**src/rtl/counter_sequencer_pkg.sv**
```systemverilog
// ============================================================================
// counter_sequencer_pkg : shared state encoding, requester ids, default width
// Revision 1.0
// ============================================================================
`default_nettype none

package counter_sequencer_pkg;

  localparam int DEFAULT_WIDTH = 3;

  typedef enum logic [2:0] {
    ST_IDLE   = 3'd0,
    ST_ISSUE  = 3'd1,
    ST_CLEAR  = 3'd2,
    ST_SETTLE = 3'd3,
    ST_ACK    = 3'd4,
    ST_REJECT = 3'd5
  } state_t;

  localparam logic [1:0] ID_A   = 2'd0;
  localparam logic [1:0] ID_B   = 2'd1;
  localparam logic [1:0] ID_CLR = 2'd2;

endpackage

`default_nettype wire

```
**src/rtl/counter_sequencer_rr_arb2.sv**
```systemverilog
// ============================================================================
// rr_arb2 : two-way round-robin arbiter, history moves only on strobed grants
// Revision 1.0
// ============================================================================
`default_nettype none

module rr_arb2 (
  input  logic       clk,
  input  logic       reset,
  input  logic [1:0] req,
  input  logic       gnt_en,
  output logic [1:0] gnt
);

  // Set means requester 1 (B) was served most recently, so A wins a tie.
  logic last_b_q;

  always_comb begin
    gnt    = 2'b00;
    gnt[0] = req[0] & (~req[1] | last_b_q);
    gnt[1] = req[1] & (~req[0] | ~last_b_q);
  end

  always_ff @(posedge clk or negedge reset) begin
    if (!reset) begin
      last_b_q <= 1'b1;
    end else if (gnt_en && (gnt != 2'b00)) begin
      last_b_q <= gnt[1];
    end
  end

endmodule

`default_nettype wire

```
**src/rtl/counter_sequencer.sv**
```systemverilog
// ============================================================================
// counter_sequencer : arbitrates step/clear requests onto an external counter
// Revision 1.0
// ============================================================================
`default_nettype none

module counter_sequencer
  import counter_sequencer_pkg::*;
#(
  parameter int WIDTH = DEFAULT_WIDTH
) (
  input  logic             clk,
  input  logic             reset,
  input  logic             req_a,
  input  logic             dir_a,
  input  logic             req_b,
  input  logic             dir_b,
  input  logic             clr_req,
  input  logic [WIDTH-1:0] cnt_in,
  output logic             cnt_up,
  output logic             cnt_down,
  output logic             cnt_en,
  output logic             cnt_rst,
  output logic             ack_a,
  output logic             ack_b,
  output logic             nack_a,
  output logic             nack_b,
  output logic             clr_ack,
  output logic             full,
  output logic             empty,
  output logic             seq_err
);

  state_t           state_q;
  logic [1:0]       id_q;
  logic [WIDTH-1:0] expected_q;
  logic             seq_err_q;
  logic             cnt_up_q, cnt_down_q, cnt_en_q, cnt_rst_q;
  logic             ack_a_q, ack_b_q, nack_a_q, nack_b_q, clr_ack_q;

  logic [1:0] gnt;
  logic       gnt_en;
  logic       win_dir;
  logic       win_reject;

  assign full    = (cnt_in == {WIDTH{1'b1}});
  assign empty   = (cnt_in == '0);
  assign gnt_en  = (state_q == ST_IDLE) && !clr_req;
  assign win_dir = gnt[1] ? dir_b : dir_a;
  // Stepping past either end would wrap the counter, so it is refused instead.
  assign win_reject = (win_dir && full) || (!win_dir && empty);

  rr_arb2 u_arb (
    .clk    (clk),
    .reset  (reset),
    .req    ({req_b, req_a}),
    .gnt_en (gnt_en),
    .gnt    (gnt)
  );

  always_ff @(posedge clk or negedge reset) begin
    if (!reset) begin
      state_q    <= ST_IDLE;
      id_q       <= ID_A;
      expected_q <= '0;
      seq_err_q  <= 1'b0;
      cnt_up_q   <= 1'b0;
      cnt_down_q <= 1'b0;
      cnt_en_q   <= 1'b0;
      cnt_rst_q  <= 1'b0;
      ack_a_q    <= 1'b0;
      ack_b_q    <= 1'b0;
      nack_a_q   <= 1'b0;
      nack_b_q   <= 1'b0;
      clr_ack_q  <= 1'b0;
    end else begin
      cnt_up_q   <= 1'b0;
      cnt_down_q <= 1'b0;
      cnt_en_q   <= 1'b0;
      cnt_rst_q  <= 1'b0;
      ack_a_q    <= 1'b0;
      ack_b_q    <= 1'b0;
      nack_a_q   <= 1'b0;
      nack_b_q   <= 1'b0;
      clr_ack_q  <= 1'b0;
      unique case (state_q)
        ST_IDLE: begin
          if (clr_req) begin
            state_q    <= ST_CLEAR;
            id_q       <= ID_CLR;
            expected_q <= '0;
            cnt_rst_q  <= 1'b1;
          end else if (gnt != 2'b00) begin
            id_q       <= gnt[1] ? ID_B : ID_A;
            expected_q <= win_dir ? cnt_in + WIDTH'(1) : cnt_in - WIDTH'(1);
            if (win_reject) begin
              state_q  <= ST_REJECT;
              nack_a_q <= gnt[0];
              nack_b_q <= gnt[1];
            end else begin
              state_q    <= ST_ISSUE;
              cnt_en_q   <= 1'b1;
              cnt_up_q   <= win_dir;
              cnt_down_q <= !win_dir;
            end
          end
        end
        ST_ISSUE, ST_CLEAR: begin
          state_q <= ST_SETTLE;
        end
        ST_SETTLE: begin
          state_q   <= ST_ACK;
          ack_a_q   <= (id_q == ID_A);
          ack_b_q   <= (id_q == ID_B);
          clr_ack_q <= (id_q == ID_CLR);
        end
        ST_ACK: begin
          state_q <= ST_IDLE;
          if (cnt_in != expected_q) begin
            seq_err_q <= 1'b1;
          end
        end
        ST_REJECT: begin
          state_q <= ST_IDLE;
        end
        default: begin
          state_q <= ST_IDLE;
        end
      endcase
    end
  end

  assign cnt_up   = cnt_up_q;
  assign cnt_down = cnt_down_q;
  assign cnt_en   = cnt_en_q;
  assign cnt_rst  = cnt_rst_q;
  assign ack_a    = ack_a_q;
  assign ack_b    = ack_b_q;
  assign nack_a   = nack_a_q;
  assign nack_b   = nack_b_q;
  assign clr_ack  = clr_ack_q;
  assign seq_err  = seq_err_q;

endmodule

`default_nettype wire

```
**config.mk**
```make
export PLATFORM = ihp-sg13g2
export DESIGN_NAME = counter_sequencer
export DESIGN_NICKNAME = d
export VERILOG_FILES = /design/src/rtl/counter_sequencer_pkg.sv /design/src/rtl/counter_sequencer_rr_arb2.sv /design/src/rtl/counter_sequencer.sv
export SDC_FILE = /design/constraint.sdc
export NUM_CORES = 1
export LEC_CHECK = 0
export ABC_AREA = 1
export ABC_CLOCK_PERIOD_IN_PS = 1340
export BUFFER_PORTS_ARGS = -buffer_cell sg13g2_buf_2
export CORE_MARGIN = 25
export CORE_UTILIZATION = 35
export DETAILED_ROUTE_END_ITERATION = 10
export PLACE_DENSITY = 0.65
export SLEW_MARGIN = 30
export SYNTH_ARGS = -nofsm -noshare
export SYNTH_HDL_FRONTEND = slang
export SYNTH_HIERARCHICAL = 1
export SYNTH_SLANG_ARGS = --single-unit
export TNS_END_PERCENT = 10
```
**constraint.sdc**
```tcl
create_clock -name clk -period 1.34 [get_ports clk]
set_input_delay 0.268 -clock clk [delete_from_list [all_inputs] [get_ports clk]]
set_output_delay 0.268 -clock clk [all_outputs]
set_load 0.01 [all_outputs]
```
## Yosys cells after proc, flatten, opt, wreduce, memory -nomap -nowiden

Cells that the tools add are included.
W data, S select, Z words.

- Word-level logic and storage cells: 83
- Input bits: 10
- Register bits after elaboration: 19

- Equality and inequality tests: 9
- Reductions and logical operators: 15
- Mux-type cells: 36
- Add/subtract/negate cells: 2
- Bitwise gates (word level): 7

Operators by type and width:

| cell | number |
|---|---|
| $mux W1 | 27 |
| $mux W3 | 6 |
| $pmux W3 S3 | 1 |
| $eq A3 B2 Y1 const B | 2 |
| $eq A3 B3 Y1 const B | 2 |
| $logic_not A3 Y1 | 2 |
| $logic_and A1 B1 Y1 | 4 |
| $mux W2 | 2 |
| $reduce_and A2 Y1 | 2 |
| $reduce_bool A2 Y1 | 2 |
| $add A3 B1 Y3 const B | 1 |
| $eq A3 B1 Y1 const B | 1 |
| $ne A3 B2 Y1 const B | 1 |
| $ne A3 B3 Y1 | 1 |
| $not A1 Y1 | 3 |
| $sub A3 B1 Y3 const B | 1 |
| $and A1 B1 Y1 | 2 |
| $eq A2 B1 Y1 const B | 1 |
| $eq A2 B2 Y1 const B | 1 |
| $logic_not A1 Y1 | 2 |
| $logic_not A2 Y1 | 1 |
| $or A1 B1 Y1 | 2 |
| $reduce_or A2 Y1 | 1 |
| $logic_or A1 B1 Y1 | 1 |

## Depth between registers and ports, before layout

Gate-level depths: netlist of the first run.

- Depth in word-level cells: 11
- Depth in mapped cells: 11
- Depth with buffers taken out: 11

## Hierarchy

Netlist of the first run, hierarchy kept.

By module, submodules not included:

| module | cells an instance | area an instance (µm²) | times used | sequential area each (µm²) |
|---|---|---|---|---|
| counter_sequencer | 87 | 1,458.7 | 1 | 881.8 |
| rr_arb2 | 10 | 123.4 | 1 | 49.0 |

## Least setup slack after synthesis of the first run

Ideal clock, no wire load.

- Path kind: input port to flip-flop
- From: input req_b
- To: register expected_q[2]
- Slack: 0.286 ns
- Data arrival time: 0.935 ns
- Buffers on the path: 0
- Stages on the path: 10
- Library setup time: 0.119 ns
- Path through: inv_1 -> a21oi_1 -> inv_1 -> nand2_1 -> nand2_1 -> xnor2_1 -> nor2b_1 -> nor2b_1 -> nand2_1 -> nand2_1

RTL lines:

| what | line | text |
|---|---|---|
| start, declared | counter_sequencer.sv:16 | `input logic req_b,` |
| $and A1 B1 Y1 * | counter_sequencer_rr_arb2.sv:21 | `gnt[1] = req[1] & (~req[0] \| ~last_b_q);` |
| via gnt[1] | counter_sequencer.sv:41 | `logic [1:0] gnt;` |
| $mux W1 | counter_sequencer.sv:49 | `assign win_dir = gnt[1] ? dir_b : dir_a;` |
| $mux W3 | counter_sequencer.sv:95 | `expected_q <= win_dir ? cnt_in + WIDTH'(1) : cnt_in - WIDTH'(1);` |
| $mux W3 | counter_sequencer.sv:93 | `end else if (gnt != 2'b00) begin` |
| $mux W3 | counter_sequencer.sv:88 | `if (clr_req) begin` |
| end signal, assigned | counter_sequencer.sv:95 |  |
| end, declared | counter_sequencer.sv:36 | `logic [WIDTH-1:0] expected_q;` |

Mark *: on every way through the listed nets, which the timed path passes. The rest lies on a longest branch. The select of a mux whose other input is x is not followed.
A chain may end at the register's enable or synchronous reset.

## Final worst setup path of the first run

- From: register u_arb.last_b_q
- To: register expected_q[2]

- Longest elaborated chain between the ends: 7

Ends and longest elaborated chain:

| what | line | text |
|---|---|---|
| start, declared | counter_sequencer_rr_arb2.sv:16 | `logic last_b_q;` |
| start signal, assigned | counter_sequencer_rr_arb2.sv:28 | `last_b_q <= gnt[1];` |
| $not A1 Y1 * | counter_sequencer_rr_arb2.sv:21 |  |
| $or A1 B1 Y1 * | counter_sequencer_rr_arb2.sv:21 |  |
| $and A1 B1 Y1 * | counter_sequencer_rr_arb2.sv:21 |  |
| via gnt[1] | counter_sequencer.sv:41 |  |
| $mux W1 | counter_sequencer.sv:49 |  |
| $mux W3 | counter_sequencer.sv:95 |  |
| $mux W3 | counter_sequencer.sv:93 |  |
| $mux W3 | counter_sequencer.sv:88 |  |

Marks and branches as above.

==> results by group, run 1 <==
Clocking
  • CTS Buf Count: 5
  • H-tree depth: 2
  • Clock Pin Slew Worst Setup and Hold Paths: 0.06 ns
  • Root buffer cell: buf_2
  • Worst-Skew Late Latency: approximately 0.19 ns
  • Max Root-Sink Buffers: 2
  • Post-CTS Hold Buffers: 0
  • Postcts setup bufs: 0
  • CTS tree: done
  • PostCTS Resize Cnt: 0
  • Clock Sink Count: 19

Power
  • Maximum VDD drop: about 3.6 mV
  • Leakage power: 159.0 nW
  • Tot Pwr: 0.001638 W
  • PwrDens: 891.3 nW/µm²

Yosys
  • Netlist cell types: 17
  • Cell Area, Synth: 1582 µm²
  • Seq/Total Area, Yosys: 0.5883
  • Mapped Nets: about 110
  • Avg Cell Area, Syn: ~16 µm²
  • Synth warnings: 4
  • Post-Synthesis Cells: between 90 and 100
  • #FFs+latches synth: 19

Min path
  • Worst hold-check path type: in -> reg
  • Worst hold endpoint: cnt_rst
  • Hold Crit Depth: 3
  • Min-delay src: clr_req

Detailed routing
  • WL Metal4: 26 µm
  • Drt via density: 5.190
  • Vias: about 650
  • Metal2 wire length: 1337 µm
  • Initial detailed-routing violation count: 45
  • Metal3 WL post-DR: about 1400 µm
  • Length of the first detailed-routing pass in iterations: 2
  • Final wirelength: between 2000 and 3000 µm
  • DRC Markers: 0
  • Wirelength per Cell: around 22 µm
  • Number of nets with antenna violations after routing: 0

Critical path
  • CP Buf/Inv Count: 2
  • Max incr delay on CP: ~0.24 ns
  • CP Class: reg -> reg
  • CP arrival: 1.26 ns
  • Reg2reg path depth: 10
  • Most used cell, CP: nand2_1
  • Family with the most delay on the worst path: simple AND/OR/NAND/NOR gates
  • Crit-path max FO: 5
  • Reg-to-reg startpoint: u_arb/last_b_q
  • CP Launch Type: register
  • Worst path cell trace: inv_4 -> a21oi_1 -> inv_1 -> nand2_1 -> nand2_1 -> xnor2_1 -> nor2b_1 -> nor2b_1 -> nand2_1 -> nand2_1
  • Slowest CP cell: dfrbpq_1
  • R2r setup slk: about 0.17 ns
  • Critical Path End Type: register
  • Reg-to-reg endpoint: expected_q[2]
  • Worst EP required: ~1.4 ns

Timing
  • Worst-Margin Slew: 0.2109 ns
  • Final min period: about 1.2 ns
  • Setup-failing EPs final: 0
  • Rel. slew slack: 0.9159
  • Fmax: ~0.85 GHz
  • Endpoints failing hold: 0
  • Unrepaired setup endpoints after global routing: no
  • Fin. max-slew vios: 0
  • Final period util: 0.8743
  • Worst Skew: around 0.0072 ns
  • Max-fanout violation count: 0
  • Setup TNS: 0 ns

Status
  • Run status: finished clean

Floorplanning
  • Core area: between 4000 and 5000 µm²
  • IO Count: 22
  • Die H: about 120 µm
  • Tap cells: 0
  • Cell Rows: 17
  • Initial Util: 0.3690
  • Die area: approximately 14000 µm²
  • Die X-Extent: between 100 and 150 µm

Cells and area
  • Commonest non-fill, non-tap cell in the layout: buf_2
  • Layout cell share with drive strength beyond 1: 0.2778
  • Most frequent cells in the layout: buf_2, nand2_1, dfrbpq_1, inv_1
  • Antenna diode count: 0
  • Area Overhead vs Synth: 16.17%
  • NumNets Final: roughly 140

Global route
  • Initial antenna violation count: 0
  • Largest net degree at the start of global routing: 9
  • Via count of the first global-routing pass: between 700 and 800
  • Gr usage total: 0.03014
  • First-pass GRT wire length: roughly 4400 µm
  • Global route overflow: 0

Job
  • # Max-Cap Violations: 0

Place
  • I/O Buffers: 21
  • DP HPWL: ~2200 µm
  • Final GP Congestion: 0.4983
## how the worst max path moves through the flow
stage                              start             to  slack, ns  cells past startpoint
after floorplan                    req_b  expected_q[2]       0.29                     10
after global placement             req_b  expected_q[2]       0.15                     11
after detailed placement           req_b  expected_q[2]       0.08                     11
after CTS                 u_arb/last_b_q         cnt_up       0.17                      9
after global routing      u_arb/last_b_q  expected_q[2]       0.03                     10
final                     u_arb/last_b_q  expected_q[2]       0.17                     10
## registers in the layout, indices dropped and copies added (netlist names)
register / count
seq_err: 1
ack_a: 1
u_arb/last_b_q: 1
cnt_down: 1
id_q: 2
clr_ack: 1
nack_b: 1
expected_q: 3
cnt_en: 1
cnt_rst: 1
cnt_up: 1
ack_b: 1
nack_a: 1
state_q: 3
## area by class of cell
class | instances | area (µm²)
timing repair buffer | 23 | 205.0
sequential | 19 | 930.8
fill | 278 | 2449
multi-input combinational | 62 | 553.4
inverter | 16 | 97.98
clock buffer | 5 | 45.36
clock inverter | 1 | 5.443
## logic make-up after synthesis
kind of cell | Yosys count | share of synthesized area
buffers and inverters | 16 | 0.06193
xor gates and xnor gates | 4 | 0.03670
and+or+nand+nor | 49 | 0.2603
AOI/OAI and AO/OA | 9 | 0.05273
DFF | 19 | 0.5883
## report_power, final
part	switching (W)	total (W)	internal (W)
clock network	0.000117	0.000193	0.0000763
logic	0.000205	0.000361	0.000156
registers	0.0000690	0.00108	0.00102
total	0.000390	0.00164	0.00125
## synthesized netlist by cell type
library cell   n  area, µm²
inv_1         12      65.32
nand3_1        5      45.36
nor3_1         5      45.36
dfrbpq_1      19      930.8
inv_2          3      21.77
nor2b_1        5      45.36
o21ai_1        4      36.29
nand2_1       20      145.2
a22oi_1        1      10.85
nand3b_1       1      12.70
inv_4          1      10.89
nand2_2        2      21.77
nor2_2         3      32.66
a21oi_1        4      36.29
nand2b_1       3      27.22
nor2_1         5      36.29
xnor2_1        4      58.06
## metal layers
metal	GRT usage	share of wire	vias up
Metal5	0	0	-
Metal4	0	0.0095	0
Metal3	0.05232	0.50	6
Metal2	0.07003	0.49	275
Metal1	-	-	373
## stage by stage
| stage | setup WS, ns | utilization | hold WS, ns | cell area, µm² | instances |
|---|---|---|---|---|---|
| finish | 0.1685 | 0.4287 | 0.2511 | 1838 | 126 |
| detailed placement | 0.08105 | 0.4168 | 0.2558 | 1787 | 120 |
| floorplan | 0.2856 | - | 0.2490 | 1582 | 97 |
| global placement | 0.1462 | 0.4168 | 0.2529 | 1787 | 120 |
| CTS | 0.1668 | 0.4287 | 0.2448 | 1838 | 126 |
| global route | 0.03123 | 0.4287 | 0.2318 | 1838 | 126 |
## tightest hold or removal path, cell delays in order
cell,delay [ns]
buf_2,0.07
inv_1,0.03
nor2_1,0.04
Note: power is estimated with default switching activity, not from simulation.
==> run 2: changes to the inputs <==
--- a/config.mk
+++ b/config.mk
@@ -5,7 +5,6 @@
 export SDC_FILE = /design/constraint.sdc
 export NUM_CORES = 1
 export LEC_CHECK = 0
-export ABC_AREA = 1
 export ABC_CLOCK_PERIOD_IN_PS = 1340
 export BUFFER_PORTS_ARGS = -buffer_cell sg13g2_buf_2
 export CORE_MARGIN = 25
==> results by group, run 2 <==
Place
  • I/O Buffers: 21
  • DP HPWL: around 2100 µm
  • Final GP Congestion: 0.4745
  • Placement Cell Area: ~1800 µm²

Global route
  • First-pass GRT wire length: about 4300 µm
  • Global route overflow: 0
  • Largest net degree at the start of global routing: 8
  • Initial antenna violation count: 0
  • Via count of the first global-routing pass: between 600 and 700
  • Gr usage total: 0.02875

Critical path
  • Max incr delay on CP: approximately 0.24 ns
  • Worst EP required: 1.41 ns
  • CP Buf/Inv Count: 0
  • CP arrival: 1.26 ns
  • Slowest CP cell: mux2_1
  • Family with the most delay on the worst path: multiplexers
  • Worst path cell trace: nand2b_1 -> and2_1 -> mux2_1 -> mux2_1 -> and2_1 -> and2_1
  • Critical Path End Type: register
  • Crit-path max FO: 6
  • CP Launch Type: register
  • CP Class: reg -> reg
  • Most used cell, CP: and2_1

Yosys
  • Post-Synthesis Cells: 85
  • Mapped Nets: 95
  • Netlist cell types: 23
  • Yosys top cell area share: 0.5870
  • Avg Cell Area, Syn: around 19 µm²
  • Largest area contributor in the synthesized netlist: dfrbpq_1
  • Cell Area, Synth: about 1600 µm²
  • Synth warnings: 4
  • Seq/Total Area, Yosys: 0.5870
  • Top post-synthesis cells by count: dfrbpq_1, nor3_1
  • Leading post-synthesis cells by cell area: dfrbpq_1, xnor2_1, nor3_1
  • Top FF cell, synth: dfrbpq_1
  • Most frequent cell after synthesis: dfrbpq_1
  • #FFs+latches synth: 19

Timing
  • Final period util: 0.8903
  • Max-fanout violation count: 0
  • Final min period: between 1 and 1.5 ns
  • Unrepaired setup endpoints after global routing: no
  • Setup-failing EPs final: 0
  • Worst-Margin Slew: between 0.2 and 0.25 ns
  • Worst Skew: around 0.013 ns
  • Rel. slew slack: 0.9006
  • Endpoints failing hold: 0
  • Fmax: approximately 0.84 GHz
  • Fin. max-slew vios: 0
  • Setup TNS: 0 ns

Cells and area
  • Area Overhead vs Synth: 16.93%
  • NumNets Final: approximately 130
  • Biggest regs: expected_q x3, state_q x3, id_q x2
  • FF+latch area: 930.8 µm²
  • Commonest non-fill, non-tap cell in the layout: buf_2
  • Fill cells: approximately 280
  • Most frequent cells in the layout: buf_2, dfrbpq_1, nor3_1
  • Layout cell share with drive strength beyond 1: 0.2500
  • Final instance area: 1854 µm²
  • Multi-input logic area: between 600 and 700 µm²
  • Antenna diode count: 0

Floorplanning
  • Initial Util: 0.3699
  • Die area: between 10000 and 15000 µm²
  • Cell Rows: 17
  • Tap cells: 0
  • Die H: approximately 120 µm
  • Core area: approximately 4300 µm²
  • Die X-Extent: ~120 µm
  • IO Count: 22

Clocking
  • Max Root-Sink Buffers: 2
  • Postcts setup bufs: 0
  • PostCTS Resize Cnt: 0
  • Clock Sink Count: 19
  • H-tree depth: 2
  • Worst-Skew Late Latency: around 0.20 ns
  • Root buffer cell: buf_2
  • CTS Buf Count: 5
  • Clock Pin Slew Worst Setup and Hold Paths: 0.06 ns
  • Post-CTS Hold Buffers: 0
  • CTS tree: done

Detailed routing
  • DRC Markers: 0
  • Number of nets with antenna violations after routing: 0
  • Wirelength per Cell: roughly 23 µm
  • Vias: 660
  • Initial detailed-routing violation count: 42
  • Drt via density: between 5 and 6
  • Final wirelength: around 2700 µm
  • Length of the first detailed-routing pass in iterations: 4

Power
  • PwrDens: around 900 nW/µm²
  • Maximum VDD drop: 3.093 mV
  • Leakage power: between 150 and 200 nW

Status
  • Run status: finished clean

Min path
  • Worst hold-check path type: in -> reg

Job
  • # Max-Cap Violations: 0
[run 2: changes by cell type after synthesis, moves of 3 or more]
cell     change
and2_1       +6
inv_1        -7
inv_2        -3
mux2_1       +3
nand2_1     -16
nor2b_1      -3
[run 2: metal layers]
| metal | global-route usage | routed length [µm] | up-vias |
|---|---|---|---|
| Metal4 | 0 | 11 | 0 |
| Metal5 | 0 | 0 | - |
| Metal1 | - | - | 363 |
| Metal3 | 0.04876 | 1237 | 4 |
| Metal2 | 0.06835 | 1449 | 293 |
[run 2: cell families after synthesis]
family,count (synthesis),synth area share
AO/OA/AOI/OAI,12,0.07089
AND/OR/NAND/NOR,39,0.2300
flip-flops,19,0.5870
multiplexers,3,0.03433
buffers and inverters,6,0.02288
XOR/XNOR,6,0.05492
[run 2: power breakdown]
group	internal, W	switching, W
sequential	0.00102	0.000100
clock	0.0000765	0.000122
combinational	0.000173	0.000178
[run 2: layout make-up]
type | instances | area share
Clock buffer | 5 | 0.02446
Inverter | 5 | 0.01468
Clock inverter | 1 | 0.002935
Timing Repair Buffer | 26 | 0.1223
Sequential cell | 19 | 0.5020
Multi-Input combinational cell | 60 | 0.3337
[run 2: path summary, 6_finish.rpt]
| check | start | to | slack (ns) | cells past startpoint |
|---|---|---|---|---|
| worst max register to register | u_arb/last_b_q | nack_a | 0.15 | 6 |
| min in group asynchronous | reset | nack_b | 0.29 | 1 |
| worst min register to register | seq_err | seq_err | 0.29 | 1 |
| worst min-delay path | clr_req | cnt_rst | 0.27 | 2 |
| max in group asynchronous | reset | state_q[0] | 0.81 | 2 |
| worst max-delay path | u_arb/last_b_q | nack_a | 0.15 | 6 |
[run 2: through the flow]
step | total power, W | util | std cells | hold WS, ns | worst slack, ns
6_report | 0.001672 | 0.4325 | 116 | 0.2672 | 0.1470
5_1_grt | 0.001772 | 0.4325 | 116 | 0.2564 | 0.03575
4_1_cts | 0.001688 | 0.4325 | 116 | 0.2623 | 0.1352
3_5_place_dp | 0.001489 | 0.4207 | 110 | 0.2730 | 0.06618
3_3_place_gp | 0.001479 | 0.4207 | 110 | 0.2687 | 0.1068
2_1_floorplan | 0.001355 | - | 85 | 0.2488 | 0.1936
==> run 3: changes to the inputs <==
--- a/config.mk
+++ b/config.mk
@@ -10,6 +10,7 @@
 export CORE_MARGIN = 25
 export CORE_UTILIZATION = 35
 export DETAILED_ROUTE_END_ITERATION = 10
+export MAX_ROUTING_LAYER = Metal4
 export PLACE_DENSITY = 0.65
 export SLEW_MARGIN = 30
 export SYNTH_ARGS = -nofsm -noshare
==> results by group, run 3 (synthesis gave the netlist of run 2 again) <==
Status
  • Run status: finished clean

Global route
  • Initial antenna violation count: 0
  • Gr usage total: 0.04004
  • First-pass GRT wire length: roughly 4400 µm
  • Via count of the first global-routing pass: 691
  • Global route overflow: 0
  • Largest net degree at the start of global routing: 8

Floorplanning
  • Core area: 4287 µm²
  • Initial Util: 0.3699
  • Die H: approximately 120 µm
  • Die X-Extent: 117.3 µm
  • Tap cells: 0
  • Cell Rows: 17
  • Die area: 13760 µm²
  • IO Count: 22

Power
  • Leakage power: between 150 and 200 nW
  • PwrDens: around 900 nW/µm²
  • Maximum VDD drop: roughly 3.1 mV
  • Tot Pwr: around 0.0017 W

Clocking
  • Max Root-Sink Buffers: 2
  • PostCTS Resize Cnt: 0
  • Clock Pin Slew Worst Setup and Hold Paths: around 0.060 ns
  • Root buffer cell: buf_2
  • H-tree depth: 2
  • CTS Buf Count: 5
  • Clock Sink Count: 19
  • Post-CTS Hold Buffers: 0
  • Postcts setup bufs: 0
  • Worst-Skew Late Latency: 0.20 ns
  • CTS tree: done

Place
  • Placement Cell Area: about 1800 µm²
  • Place WS: ~0.066 ns
  • DP HPWL: roughly 2100 µm
  • I/O Buffers: 21
  • Final GP Congestion: roughly 0.58

Critical path
  • Worst path cell trace: nand2b_1 -> and2_1 -> mux2_1 -> mux2_1 -> and2_1 -> and2_1
  • Max incr delay on CP: around 0.24 ns
  • Worst EP required: between 1 and 1.5 ns
  • CP Class: reg -> reg
  • R2r setup slk: ~0.15 ns
  • Most used cell, CP: and2_1
  • CP arrival: ~1.3 ns
  • CP Launch Type: register
  • Slowest CP cell: mux2_1
  • Critical Path End Type: register
  • Crit-path max FO: 6

Timing
  • Setup TNS: 0 ns
  • Unrepaired setup endpoints after global routing: no
  • Fin. max-slew vios: 0
  • Worst Skew: 0.01334 ns
  • Min setup slack post-route: around 0.15 ns
  • Max-fanout violation count: 0
  • Fmax: 0.8384 GHz
  • Endpoints failing hold: 0
  • Rel. slew slack: 0.9003
  • Setup-failing EPs final: 0
  • Final min period: roughly 1.2 ns
  • Final period util: 0.8902
  • Worst-Margin Slew: ~0.25 ns

Cells and area
  • Multi-input logic area: between 600 and 700 µm²
  • Commonest non-fill, non-tap cell in the layout: buf_2
  • Area Overhead vs Synth: 16.93%
  • Antenna diode count: 0
  • Layout cell share with drive strength beyond 1: 0.2500
  • Biggest regs: expected_q x3, state_q x3, id_q x2
  • NumNets Final: between 100 and 150
  • Final instance area: 1854 µm²
  • FF+latch area: 930.8 µm²
  • Most frequent cells in the layout: buf_2, dfrbpq_1, nor3_1
  • Fill cells: approximately 280

Detailed routing
  • Initial detailed-routing violation count: 44
  • Number of nets with antenna violations after routing: 0
  • Vias: roughly 660
  • Final wirelength: 2696 µm
  • DRC Markers: 0
  • WL Metal4: roughly 11 µm
  • Wirelength per Cell: 23.24 µm
  • Length of the first detailed-routing pass in iterations: 4
  • Top sig layer: Metal4
  • Drt via density: approximately 5.7
  • Metal3 WL post-DR: 1235 µm
  • Metal2 wire length: approximately 1400 µm

Job
  • # Max-Cap Violations: 0

Min path
  • Worst hold-check path type: in -> reg
## run 3: cell counts in the layout (fill, tap and decap cells not counted)
No cell type changed its count.
## run 3: final timing paths
kind / depth (start not counted) / to / start
min in group asynchronous: 1 / nack_b / reset
hold reg to reg: 1 / ack_b / id_q[1]
setup / recovery: 6 / nack_a / u_arb/last_b_q
setup reg to reg: 6 / nack_a / u_arb/last_b_q
max in group asynchronous: 2 / state_q[0] / reset
hold / removal: 2 / cnt_rst / clr_req
## run 3: report_power, final
group	internal (W)	switching [W]
Combinational	0.000173	0.000179
Clock	0.0000765	0.000122
Sequential	0.00102	0.000100
## run 3: cell type report
type	instances	share of cell area
Timing Repair Buffer	26	0.1223
Inverter	5	0.01468
Clock inverter	1	0.002935
Multi-Input combinational cell	60	0.3337
Sequential cell	19	0.5020
Clock buffer	5	0.02446
## run 3: metal layers
metal	vias up	global-route usage
Metal1	363	-
Metal2	292	0.06869
Metal3	4	0.04876
Metal4	0	0
Metal5	-	-
## run 3: per-stage QoR
step           cells  utilization  hold slack (ns)
6_report         116       0.4325           0.2671
4_1_cts          116       0.4325           0.2623
5_1_grt          116       0.4325           0.2562
3_3_place_gp     110       0.4207           0.2687
2_1_floorplan     85            -           0.2488
3_5_place_dp     110       0.4207           0.2730
## run 3: critical path, delay by kind of cell (launching register included)
family | cells | cell delay (ns)
multiplexers | 2 | 0.44
AND/OR/NAND/NOR | 4 | 0.41
flip-flops | 1 | 0.22
